**config.mk**
```make
export PLATFORM = asap7
export DESIGN_NAME = cnn_mem_arbiter
export DESIGN_NICKNAME = d
export VERILOG_FILES = /design/src/rtl/cnn_mem_arbiter.sv
export SDC_FILE = /design/constraint.sdc
export NUM_CORES = 1
export LEC_CHECK = 0
export ABC_AREA = 1
export BUFFER_PORTS_ARGS = -buffer_cell BUFx4_ASAP7_75t_R
export CAP_MARGIN = 20
export CORE_MARGIN = 1
export CORE_UTILIZATION = 45
export CORNER = TC
export CTS_CLUSTER_DIAMETER = 8
export DETAILED_ROUTE_END_ITERATION = 8
export GPL_TIMING_DRIVEN = 0
export PLACE_DENSITY = 0.75
export SLEW_MARGIN = 20
export SYNTH_ARGS = -nofsm -noshare
export SYNTH_HDL_FRONTEND = slang
export SYNTH_SLANG_ARGS = --single-unit
export TNS_END_PERCENT = 30
```
**constraint.sdc**
```tcl
# times in ps, capacitances in fF
create_clock -name clk -period 294 [get_ports clk]
set_clock_uncertainty 15 [all_clocks]
set_input_delay 58.8 -clock clk [delete_from_list [all_inputs] [get_ports clk]]
set_output_delay 58.8 -clock clk [all_outputs]
set_load 2 [all_outputs]
```
**src/rtl/cnn_mem_arbiter.sv**
```systemverilog
// cnn_mem_arbiter
// Shares the single-ported 256x16 cnn_mem RAM between the HPS Avalon-MM host
// path and the CNN compute engine. One command is in flight at a time; the
// FSM walks IDLE -> ISSUE -> (CAPTURE ->) RESP and absorbs the RAM's one-cycle
// registered read latency before handing data back to the winner.
//
// Optional feature: define CNN_ARB_HOST_PRIORITY_EN for fixed host priority
// (host wins every tie, engine may starve). Default build is round-robin.
//
// Ports:
//   clk, reset                     clock, asynchronous active-high reset
//   h_chipselect/h_read/h_write    host Avalon-MM command (read+write = write)
//   h_address, h_writedata         host word address / write data
//   h_readdata, h_waitrequest      host read data / stall (combinational)
//   e_req, e_we, e_addr, e_wdata   engine level request and command
//   e_gnt, e_rvalid, e_rdata       engine accept pulse, read-data pulse/data
//   m_chipselect/m_read/m_write    RAM strobes (only high in ISSUE)
//   m_address, m_writedata         RAM address (zero-extended) / write data
//   m_val_out                      RAM registered read data
//   dbg_state                      current FSM state (0 IDLE, 1 ISSUE,
//                                  2 CAPTURE, 3 RESP)
//
// Handshake: the engine holds e_req and its command until the cycle e_gnt is
// high; the host holds its command until h_waitrequest is low. Both may
// present a new command in the following cycle.
module cnn_mem_arbiter #(
    parameter int ADDR_W = 8,
    parameter int DATA_W = 16
) (
    input  logic              clk,
    input  logic              reset,
    input  logic              h_chipselect,
    input  logic              h_read,
    input  logic              h_write,
    input  logic [ADDR_W-1:0] h_address,
    input  logic [DATA_W-1:0] h_writedata,
    output logic [DATA_W-1:0] h_readdata,
    output logic              h_waitrequest,
    input  logic              e_req,
    input  logic              e_we,
    input  logic [ADDR_W-1:0] e_addr,
    input  logic [DATA_W-1:0] e_wdata,
    output logic              e_gnt,
    output logic              e_rvalid,
    output logic [DATA_W-1:0] e_rdata,
    output logic              m_chipselect,
    output logic              m_read,
    output logic              m_write,
    output logic [15:0]       m_address,
    output logic [DATA_W-1:0] m_writedata,
    input  logic [DATA_W-1:0] m_val_out,
    output logic [1:0]        dbg_state
);

    typedef enum logic [1:0] {
        S_IDLE    = 2'd0,
        S_ISSUE   = 2'd1,
        S_CAPTURE = 2'd2,
        S_RESP    = 2'd3
    } state_t;

    localparam logic WIN_HOST = 1'b0;
    localparam logic WIN_ENG  = 1'b1;

    state_t            state_q, state_d;
    logic              winner_q, winner_d;
    logic              last_winner_q, last_winner_d;
    logic              cmd_we_q, cmd_we_d;
    logic              m_chipselect_q, m_chipselect_d;
    logic              m_read_q, m_read_d;
    logic              m_write_q, m_write_d;
    logic [15:0]       m_address_q, m_address_d;
    logic [DATA_W-1:0] m_writedata_q, m_writedata_d;
    logic              e_gnt_q, e_gnt_d;
    logic              e_rvalid_q, e_rvalid_d;
    logic [DATA_W-1:0] e_rdata_q, e_rdata_d;
    logic [DATA_W-1:0] h_readdata_q, h_readdata_d;

    logic hreq;
    logic host_wins;

    assign hreq = h_chipselect & (h_read | h_write);

    always_comb begin
        if (hreq && e_req) begin
`ifdef CNN_ARB_HOST_PRIORITY_EN
            host_wins = 1'b1;
`else
            // Tie goes to whoever did not win last time.
            host_wins = (last_winner_q == WIN_ENG);
`endif
        end else begin
            host_wins = hreq;
        end
    end

    always_comb begin
        state_d        = state_q;
        winner_d       = winner_q;
        last_winner_d  = last_winner_q;
        cmd_we_d       = cmd_we_q;
        m_chipselect_d = 1'b0;
        m_read_d       = 1'b0;
        m_write_d      = 1'b0;
        m_address_d    = '0;
        m_writedata_d  = '0;
        e_gnt_d        = 1'b0;
        e_rvalid_d     = 1'b0;
        e_rdata_d      = e_rdata_q;
        h_readdata_d   = h_readdata_q;

        case (state_q)
            S_IDLE: begin
                if (hreq || e_req) begin
                    // The RAM strobes are loaded here so they appear
                    // registered during ISSUE.
                    winner_d       = host_wins ? WIN_HOST : WIN_ENG;
                    last_winner_d  = winner_d;
                    cmd_we_d       = host_wins ? h_write : e_we;
                    m_chipselect_d = 1'b1;
                    m_write_d      = cmd_we_d;
                    m_read_d       = ~cmd_we_d;
                    m_address_d    = 16'(host_wins ? h_address : e_addr);
                    m_writedata_d  = host_wins ? h_writedata : e_wdata;
                    e_gnt_d        = ~host_wins;
                    state_d        = S_ISSUE;
                end
            end
            S_ISSUE: begin
                state_d = cmd_we_q ? S_RESP : S_CAPTURE;
            end
            S_CAPTURE: begin
                // m_val_out now holds the word addressed during ISSUE.
                if (winner_q == WIN_HOST) begin
                    h_readdata_d = m_val_out;
                end else begin
                    e_rdata_d  = m_val_out;
                    e_rvalid_d = 1'b1;
                end
                state_d = S_RESP;
            end
            S_RESP: begin
                state_d = S_IDLE;
            end
            default: begin
                state_d = S_IDLE;
            end
        endcase
    end

    always_ff @(posedge clk or posedge reset) begin
        if (reset) begin
            state_q        <= S_IDLE;
            winner_q       <= WIN_HOST;
            last_winner_q  <= WIN_ENG;
            cmd_we_q       <= 1'b0;
            m_chipselect_q <= 1'b0;
            m_read_q       <= 1'b0;
            m_write_q      <= 1'b0;
            m_address_q    <= '0;
            m_writedata_q  <= '0;
            e_gnt_q        <= 1'b0;
            e_rvalid_q     <= 1'b0;
            e_rdata_q      <= '0;
            h_readdata_q   <= '0;
        end else begin
            state_q        <= state_d;
            winner_q       <= winner_d;
            last_winner_q  <= last_winner_d;
            cmd_we_q       <= cmd_we_d;
            m_chipselect_q <= m_chipselect_d;
            m_read_q       <= m_read_d;
            m_write_q      <= m_write_d;
            m_address_q    <= m_address_d;
            m_writedata_q  <= m_writedata_d;
            e_gnt_q        <= e_gnt_d;
            e_rvalid_q     <= e_rvalid_d;
            e_rdata_q      <= e_rdata_d;
            h_readdata_q   <= h_readdata_d;
        end
    end

    // Only the host stall is combinational: it must be high in the very cycle
    // a request appears, including while reset is asserted.
    assign h_waitrequest = hreq & ~((state_q == S_RESP) && (winner_q == WIN_HOST));

    assign m_chipselect = m_chipselect_q;
    assign m_read       = m_read_q;
    assign m_write      = m_write_q;
    assign m_address    = m_address_q;
    assign m_writedata  = m_writedata_q;
    assign e_gnt        = e_gnt_q;
    assign e_rvalid     = e_rvalid_q;
    assign e_rdata      = e_rdata_q;
    assign h_readdata   = h_readdata_q;
    assign dbg_state    = state_q;

endmodule

```
==> metrics.txt, run 1 <==
final hold violations=0; Max-cap violations=0; clock root buffer=BUFx2; WL/cell=1.506 µm; Cells after DPL=605; Area Overhead vs Synth=47.55%; Cell Area, Synth=46.73 µm²; first-pass GRT wire length=1576 µm; GP Congestion=0.5410; Resized cells post-CTS=0; total CTS buffers=9; slew of the pin with the lowest slew margin=194.8 ps; outcome=finished clean; power per cell area=17370 nW/µm²; worst-path fanout max=5; mean post-synth cell area=0.1438 µm²; Avg Vias per Cell=5.244; Distinct cells, synth=25; CTS tree=done; chip width=12.19 µm; Tmin final=269.9 ps; final non-filler cell total=644; core area=101.4 µm²; Worst Hold Depth=2; Critical Path Sink Type=output pin; share of cells above drive strength 1=0.3789; Final ANT Viol Nets=0; synth top area cells=DFFASRHQNx1 (54%), NAND2x1 (9.2%), AOI21x1 (7.0%); CP startpoint kind=flop; Worst-path clk slew=31 ps; Synth Instances=325; #FFs+latches synth=66; gr ovfl total=0; I/O pins=143; area leader, netlist=DFFASRHQNx1; Period Utilization, post-route=0.9180; hpwl dp=758.2 µm; TNS Setup=0 ps; Sink Count=66; overall routed net length=970 µm; DRT iter0 DRCs=56; H-tree levels=3; # rows=37; Final setup viols=0; share of the synthesized area in the top cell type=0.5354; largest net degree at the start of global routing=67; 1st-pass router iterations=3; Worst Setup Path Type=flop to output pin; RSZ-0062 raised after global routing=no; Max clock buf depth=2; slew margin rel.=0.3914; Initial Util=0.4608; path type of the worst min-delay path=input pin to flop; Layout Nets=636; Die Span Y=12.19 µm; via count=3377; Clock Latency Late Sink=62 ps; Post-route DRC=0; antenna cells=0; Global Route Usage Sum=0.08261; Max Freq=3.705 GHz; vias in the first global route=3336; sequential area share after synthesis=0.5354; FILL cells=540; PortBufs=134; max-slew violations=0; Worst VDD drop=8.673 mV; leakage power=52.58 nW; Synth warnings=1; die area=148.6 µm²; CP required=220 ps; R2R cell count=8; Critical Path AT=196 ps
==> cell families (layout without fill, tap and decap cells) <==
logic type,Yosys count,count (layout),share of synthesized area
buf+inv,97,270,0.1320
simple gates,94,94,0.1835
compound gates,66,66,0.1473
flops,66,66,0.5354
other cells,2,74,0.001872
==> area by class of cell <==
class | instances | area, µm² | share of cell area
Sequential cell | 66 | 25.02 | 0.3629
Multi-Input combinational cell | 160 | 15.45 | 0.2241
Timing Repair Buffer | 157 | 15.38 | 0.2231
Inverter | 75 | 3.470 | 0.05033
Tie cell | 74 | 3.237 | 0.04694
Buffer | 22 | 2.726 | 0.03954
Tap cell | 74 | 2.158 | 0.03130
Clock buffer | 15 | 1.429 | 0.02072
Clock inverter | 1 | 0.07290 | 0.001057
==> layout by cell type, fill, tap and decap left out <==
cell           n
BUFx6f         3
NAND2x1       49
OAI21x1        5
INVx2          1
INVx4          1
BUFx3          6
NOR2x2         1
AND2x4         1
AND2x2         2
BUFx8          2
NOR2x1        36
BUFx10         1
INVx3          2
BUFx2         42
DFFASRHQNx1   66
AND3x4         1
AOI21x1       28
BUFx12f        4
BUFx4        134
NAND2x2        2
AO21x2        10
INVx1         71
AO21x1        23
OR3x1          1
TIELOx1        8
INVx8          1
AND3x1         1
BUFx4f         2
TIEHIx1       66
==> state kept, by name (all words and copies together), names as in the netlist <==
name	cells
last_winner_q	1
e_rdata	16
m_read	1
m_address	8
e_rvalid	1
winner_q	1
cmd_we_q	1
m_writedata	16
e_gnt	1
h_readdata	16
dbg_state	2
m_chipselect	1
m_write	1
==> report_power, final <==
part           internal (mW)  switching, mW
clock network         0.0785         0.0888
logic                  0.329          0.288
registers              0.354         0.0585
total                  0.762          0.436
==> stage by stage <==
| step | utilization | hold WS (ps) | cell area (µm²) | worst slack, ps | total power, mW |
|---|---|---|---|---|---|
| final | 0.6798 | 6.768 | 68.95 | 24.12 | 1.197 |
| after global routing | 0.6798 | 0.1322 | 68.95 | 10.17 | 1.246 |
| after CTS | 0.6648 | 1.706 | 67.42 | 21.00 | 1.199 |
| after detailed placement | 0.6482 | 44.82 | 65.74 | 40.24 | 1.029 |
| after global placement | 0.6481 | 44.12 | 65.73 | 31.68 | 1.023 |
| after floorplan | - | 42.41 | 49.89 | 67.93 | 0.8129 |
==> worst max-delay path: stages, from the launching register on <==
cell         delay, ps
DFFASRHQNx1         70
BUFx3               30
INVx1               10
BUFx4               24
==> layer usage <==
metal / GRT usage / routed length (µm) / vias to the layer above / part of all wire
M7: 0 / 0 / - / 0
M2: 0.1629 / 325 / 1708 / 0.34
M6: 0 / 0 / 0 / 0
M4: 0.04812 / 121 / 88 / 0.12
M1: - / - / 1354 / -
M5: 0.04533 / 72 / 0 / 0.074
M3: 0.1550 / 451 / 227 / 0.46
==> synthesized netlist by cell type, drive strengths merged <==
cell type / instances
INV: 75
AND2: 3
OR3: 1
OAI21: 5
DFFASRHQN: 66
AND3: 2
AO21: 33
NAND2: 51
BUF: 22
AOI21: 28
TIELO: 1
NOR2: 37
TIEHI: 1
==> final timing paths <==
check,slack (ps),endpoint,startpoint
worst min-delay path,7,h_readdata[6],m_val_out[6]
worst max-delay path,24,dbg_state[0],dbg_state[0]
worst max register to register,31,m_writedata[11],dbg_state[0]
min in group asynchronous,28,m_writedata[3],reset
max in group asynchronous,146,last_winner_q,reset
worst min register to register,43,last_winner_q,last_winner_q
==> what timing repair did <==
action                                  CTS  global route
setup buffers                             2             0
hold buffers                              0            21
endpoints found under the hold margin     0            24
endpoints found under the setup margin    1             0
Power figures use the tool's default switching activity.
==> run 2, diff against run 1 <==
- ABC_AREA: 1 -> unset
==> metrics.txt, run 2 <==
CP delay by family, top=flip-flops; Global Route Usage Sum=0.08486; CP startpoint kind=flop; share of cells above drive strength 1=0.4760; CP cell instances=INVx1, OR3x1, AND2x2, BUFx4f; hpwl dp=781.2 µm; Period Utilization, post-route=0.9543; Max-cap violations=0; die area=143.2 µm²; I/O pins=143; Tmin final=280.6 ps; share of the synthesized area in the top cell type=0.5595; overall routed net length=965 µm; 1st-pass router iterations=3; CTS tree=done; largest net degree at the start of global routing=67; ys async rst share=1.000; WL/cell=1.572 µm; power per cell area=18600 nW/µm²; Synth Instances=320; commonest cells after routing, fill and taps aside=BUFx4 (133), INVx1 (67), DFFASRHQNx1 (66), TIEHIx1 (66), OA21x2 (33); worst-path fanout max=2; PortBufs=134; commonest non-fill, non-tap cell in the layout=BUFx4; antenna cells=0; clock root buffer=BUFx2; sequential area share after synthesis=0.5595; path type of the worst min-delay path=input pin to flop; Layout Nets=610; Critical Path Sink Type=output pin; most numerous cell in the Yosys netlist=INVx1; #FFs+latches synth=66; Buf/Inv on CP=2; Critical Path AT=207 ps; GP Congestion=0.5392; max-slew violations=0; design area=65.13 µm²; first-pass GRT wire length=1520 µm; Clock Latency Late Sink=61 ps; Synth warnings=1; mean post-synth cell area=0.1397 µm²; chip width=11.97 µm; area leader, netlist=DFFASRHQNx1; Final ANT Viol Nets=0; slew of the pin with the lowest slew margin=197.1 ps; Slowest-stage cell, CP=DFFASRHQNx1; RSZ-0062 raised after global routing=no; Die Span Y=11.97 µm; Worst Setup Path Type=flop to output pin; synth top area cells=DFFASRHQNx1 (56%), OA21x2 (7.5%), INVx1 (6.7%); Area Overhead vs Synth=45.65%; # rows=36; Worst VDD drop=6.818 mV; final hold violations=0; Distinct cells, synth=19; Max Freq=3.564 GHz; Initial Util=0.4630; top cells by count, synth=INVx1 (68), DFFASRHQNx1 (66), OA21x2 (33); total CTS buffers=9; cts hold-fix bufs=0; WHS=6.667 ps; slowest stage delay, CP=65 ps; placed cell areas=63.67 µm²; Synth Flop Type=DFFASRHQNx1; TNS Setup=0 ps; CP required=220 ps; Sink Count=66; gr ovfl total=0; Cell Area, Synth=44.72 µm²; Max clock buf depth=2; Avg Vias per Cell=5.402; Post-route DRC=0; core area=96.58 µm²; slew margin rel.=0.3840; DRT iter0 DRCs=58; Final setup viols=0; outcome=finished clean; H-tree levels=3; Worst-path clk slew=33 ps; via count=3317; vias in the first global route=3342; leakage power=51.18 nW
==> run 2: cell count changes in the layout (fill, tap and decap cells not counted), sizes merged, moves of 7 or more <==
cell   delta
NAND2    -32
AO21      -7
AND2     +25
NOR2     -37
AOI21    -24
BUF      -22
AND3     +23
OA21     +33
OR2      +16
==> run 2: final cells by class <==
type | count | area [µm²]
well taps | 72 | 2.100
multi-input cells | 158 | 14.57
flip-flops and latches | 66 | 25.02
plain buffers | 23 | 1.881
clock buffers | 12 | 1.108
clock inverters | 2 | 0.1458
fillers | 584 | 31.45
tie cells | 74 | 3.237
repair buffers | 137 | 13.95
inverters | 70 | 3.120
==> run 2: report_power, final <==
group          internal, mW  leakage (nW)  switching (mW)  total (mW)
registers             0.385          11.3          0.0463       0.431
logic                 0.358          38.5           0.273       0.631
clock network        0.0621          1.38          0.0873       0.149
total                 0.805          51.2           0.407        1.21
==> run 2: final timing paths <==
path,from,end,slack (ps),cells after the start
max in group asynchronous,reset,last_winner_q,146,2
min reg2reg,cmd_we_q,cmd_we_q,42,1
max,winner_q,h_waitrequest,13,4
min,m_val_out[7],h_readdata[7],7,2
max reg2reg,last_winner_q,m_writedata[12],23,5
min in group asynchronous,reset,e_rdata[15],30,2
==> run 2: what timing repair did <==
item                                    in CTS  in global routing
resized for setup                            0                  1
setup buffers                                3                  0
pin swaps                                    0                  1
endpoints found under the setup margin       1                  1
gates cloned                                 0                  0
==> run 2: cells by family after synthesis <==
| logic type | synth area share |
|---|---|
| buf+inv | 0.1128 |
| simple gates | 0.1803 |
| flops | 0.5595 |
| compound gates | 0.1418 |
| other cells | 0.001956 |
| xor+xnor | 0.003587 |
==> run 2: per-stage QoR <==
| step | power [mW] | setup WS (ps) | std cells | utilization |
|---|---|---|---|---|
| after CTS | 1.220 | 2.600 | 614 | 0.6742 |
| after floorplan | 0.8323 | 52.56 | 392 | - |
| final | 1.211 | 13.43 | 614 | 0.6744 |
| after detailed placement | 1.066 | -2.446 | 598 | 0.6593 |
| after global placement | 1.059 | -1.410 | 598 | 0.6591 |
| after global routing | 1.258 | 2.414 | 614 | 0.6744 |
==> run 2: per-layer routing <==
metal | vias to the layer above | share of wire | global-route usage | wire length [µm]
M1 | 1325 | - | - | -
M2 | 1692 | 0.36 | 0.1761 | 346
M3 | 209 | 0.45 | 0.1616 | 432
M4 | 91 | 0.11 | 0.03911 | 104
M5 | 0 | 0.084 | 0.04527 | 81
M6 | 0 | 0 | 0 | 0
M7 | - | 0 | 0 | 0
==> run 3, diff against run 2 <==
- clock period: 294 -> 240 ps (I/O delays scaled with it)
==> metrics.txt, run 3 (synthesized netlist as in run 2, its figures left out) <==
placed cell areas=63.67 µm²; crit path from=h_write; CP delay by family, top=buffers and inverters; Max-cap violations=0; via count=3509; overall routed net length=1030 µm; Worst-path clk slew=33 ps; H-tree levels=3; antenna cells=0; Area Overhead vs Synth=55.27%; Worst Setup Path Type=input pin to output pin; commonest non-fill, non-tap cell in the layout=BUFx4; # rows=36; r2r setup slk=-14 ps; chip width=11.97 µm; CP cell instances=BUFx4, OA21x2, BUFx6f, BUFx2, AND2x2, BUFx6f; final non-filler cell total=647; Max Freq=3.711 GHz; vias in the first global route=3467; Final setup viols=20; Final ANT Viol Nets=0; Initial Util=0.4630; worst-path fanout max=10; first-pass GRT wire length=1572 µm; end of the worst register-to-register path=cmd_we_q; 1st-pass router iterations=2; path type of the worst min-delay path=input pin to flop; slowest stage delay, CP=32 ps; CTS tree=done; Slowest-stage cell, CP=BUFx2; R2R cell count=6; RR Startpoint=dbg_state[0]; RSZ-0062 raised after global routing=yes; final hold violations=0; Period Utilization, post-route=1.123; failing checks=setup timing; Die Span Y=11.97 µm; Post-route DRC=0; die area=143.2 µm²; Avg Vias per Cell=5.423; WL/cell=1.592 µm; commonest cells after routing, fill and taps aside=BUFx4 (119), INVx1 (66), DFFASRHQNx1 (66), TIEHIx1 (66), BUFx2 (39); CP startpoint kind=input pin; Worst VDD drop=9.398 mV; outcome=finished, violations left; largest net degree at the start of global routing=67; leakage power=58.04 nW; design area=69.43 µm²; Cells after DPL=598; hpwl dp=781.2 µm; CP most frequent cell=BUFx6f; Critical Path AT=206 ps; DRT iter0 DRCs=50; worst setup margin=-29.44 ps; gr ovfl total=0; I/O pins=143; power per cell area=23120 nW/µm²; Critical Path Sink Type=output pin; Clock Latency Late Sink=61 ps; slew of the pin with the lowest slew margin=192.6 ps; GP Congestion=0.5392; slew margin rel.=0.3983; total CTS buffers=9; CP required=177 ps; Layout Nets=643; Max clock buf depth=2; PortBufs=134; WP depth=6; Tmin final=269.4 ps; Buf/Inv on CP=4; Global Route Usage Sum=0.08771; core area=96.58 µm²; share of cells above drive strength 1=0.5113; clock root buffer=BUFx2; Sink Count=66; Critical Path End=h_waitrequest; max-slew violations=0
==> run 3: cell types whose count changed in the layout (fill, tap and decap cells not counted), sizes merged <==
cell / change
BUF: +32
NAND2: +1
==> run 3: what timing repair did <==
item	4_1_cts	5_1_grt
hold buffers	16	1
setup buffers	5	8
endpoints found under the setup margin	53	62
hold endpoints to repair	16	1
cloned	1	4
pin swaps	2	6
gates resized for setup	20	43
==> run 3: layout make-up <==
type,instances,area [µm²]
Buffer,24,2.814
Tap cell,72,2.100
Sequential cell,66,25.02
Clock buffer,12,1.108
Clock inverter,2,0.1458
Inverter,70,3.178
Tie cell,74,3.237
Multi-Input combinational cell,159,14.90
Fill cell,546,27.15
Timing Repair Buffer,168,16.93
==> run 3: metrics by stage <==
stage | hold slack, ps | setup WS [ps] | total power [mW] | TNS (ps) | utilization
floorplan | 40.92 | -1.444 | 1.020 | -1.444 | -
global placement | 43.36 | -33.81 | 1.297 | -664.6 | 0.6591
detailed placement | 44.21 | -34.85 | 1.306 | -709.4 | 0.6593
CTS | 0.06725 | -31.38 | 1.527 | -134.6 | 0.6947
global route | 4.844 | -40.96 | 1.664 | -352.6 | 0.7189
finish | 9.497 | -29.44 | 1.605 | -107.7 | 0.7189
==> run 3: worst min path at each step <==
stage,startpoint,to,slack (ps),cells after the start
floorplan,cmd_we_q,cmd_we_q,41,1
global placement,cmd_we_q,cmd_we_q,43,1
detailed placement,cmd_we_q,cmd_we_q,44,1
CTS,m_val_out[4],h_readdata[4],0.07,2
global route,e_wdata[3],m_writedata[3],5,3
finish,e_wdata[4],m_writedata[4],9,3
==> run 3: per-layer routing <==
metal,GRT usage,wire (µm)
M7,0,0
M6,0,0
M5,0.04765,83
M4,0.03883,117
M3,0.1700,482
M2,0.1790,346
==> run 3: worst reg2reg max path: cells and delay by family (launching register included) <==
family                 cells  stage delay (ps)
AO/OA/AOI/OAI              3               91
flip-flops                 1               65
buffers and inverters      3               65
==> run 3: power breakdown <==
| part | leakage [nW] | switching (mW) | internal (mW) | total [mW] |
|---|---|---|---|---|
| registers | 11.3 | 0.0578 | 0.471 | 0.529 |
| logic | 45.4 | 0.370 | 0.524 | 0.894 |
| clock network | 1.38 | 0.106 | 0.0761 | 0.183 |
| total | 58.0 | 0.534 | 1.07 | 1.60 |
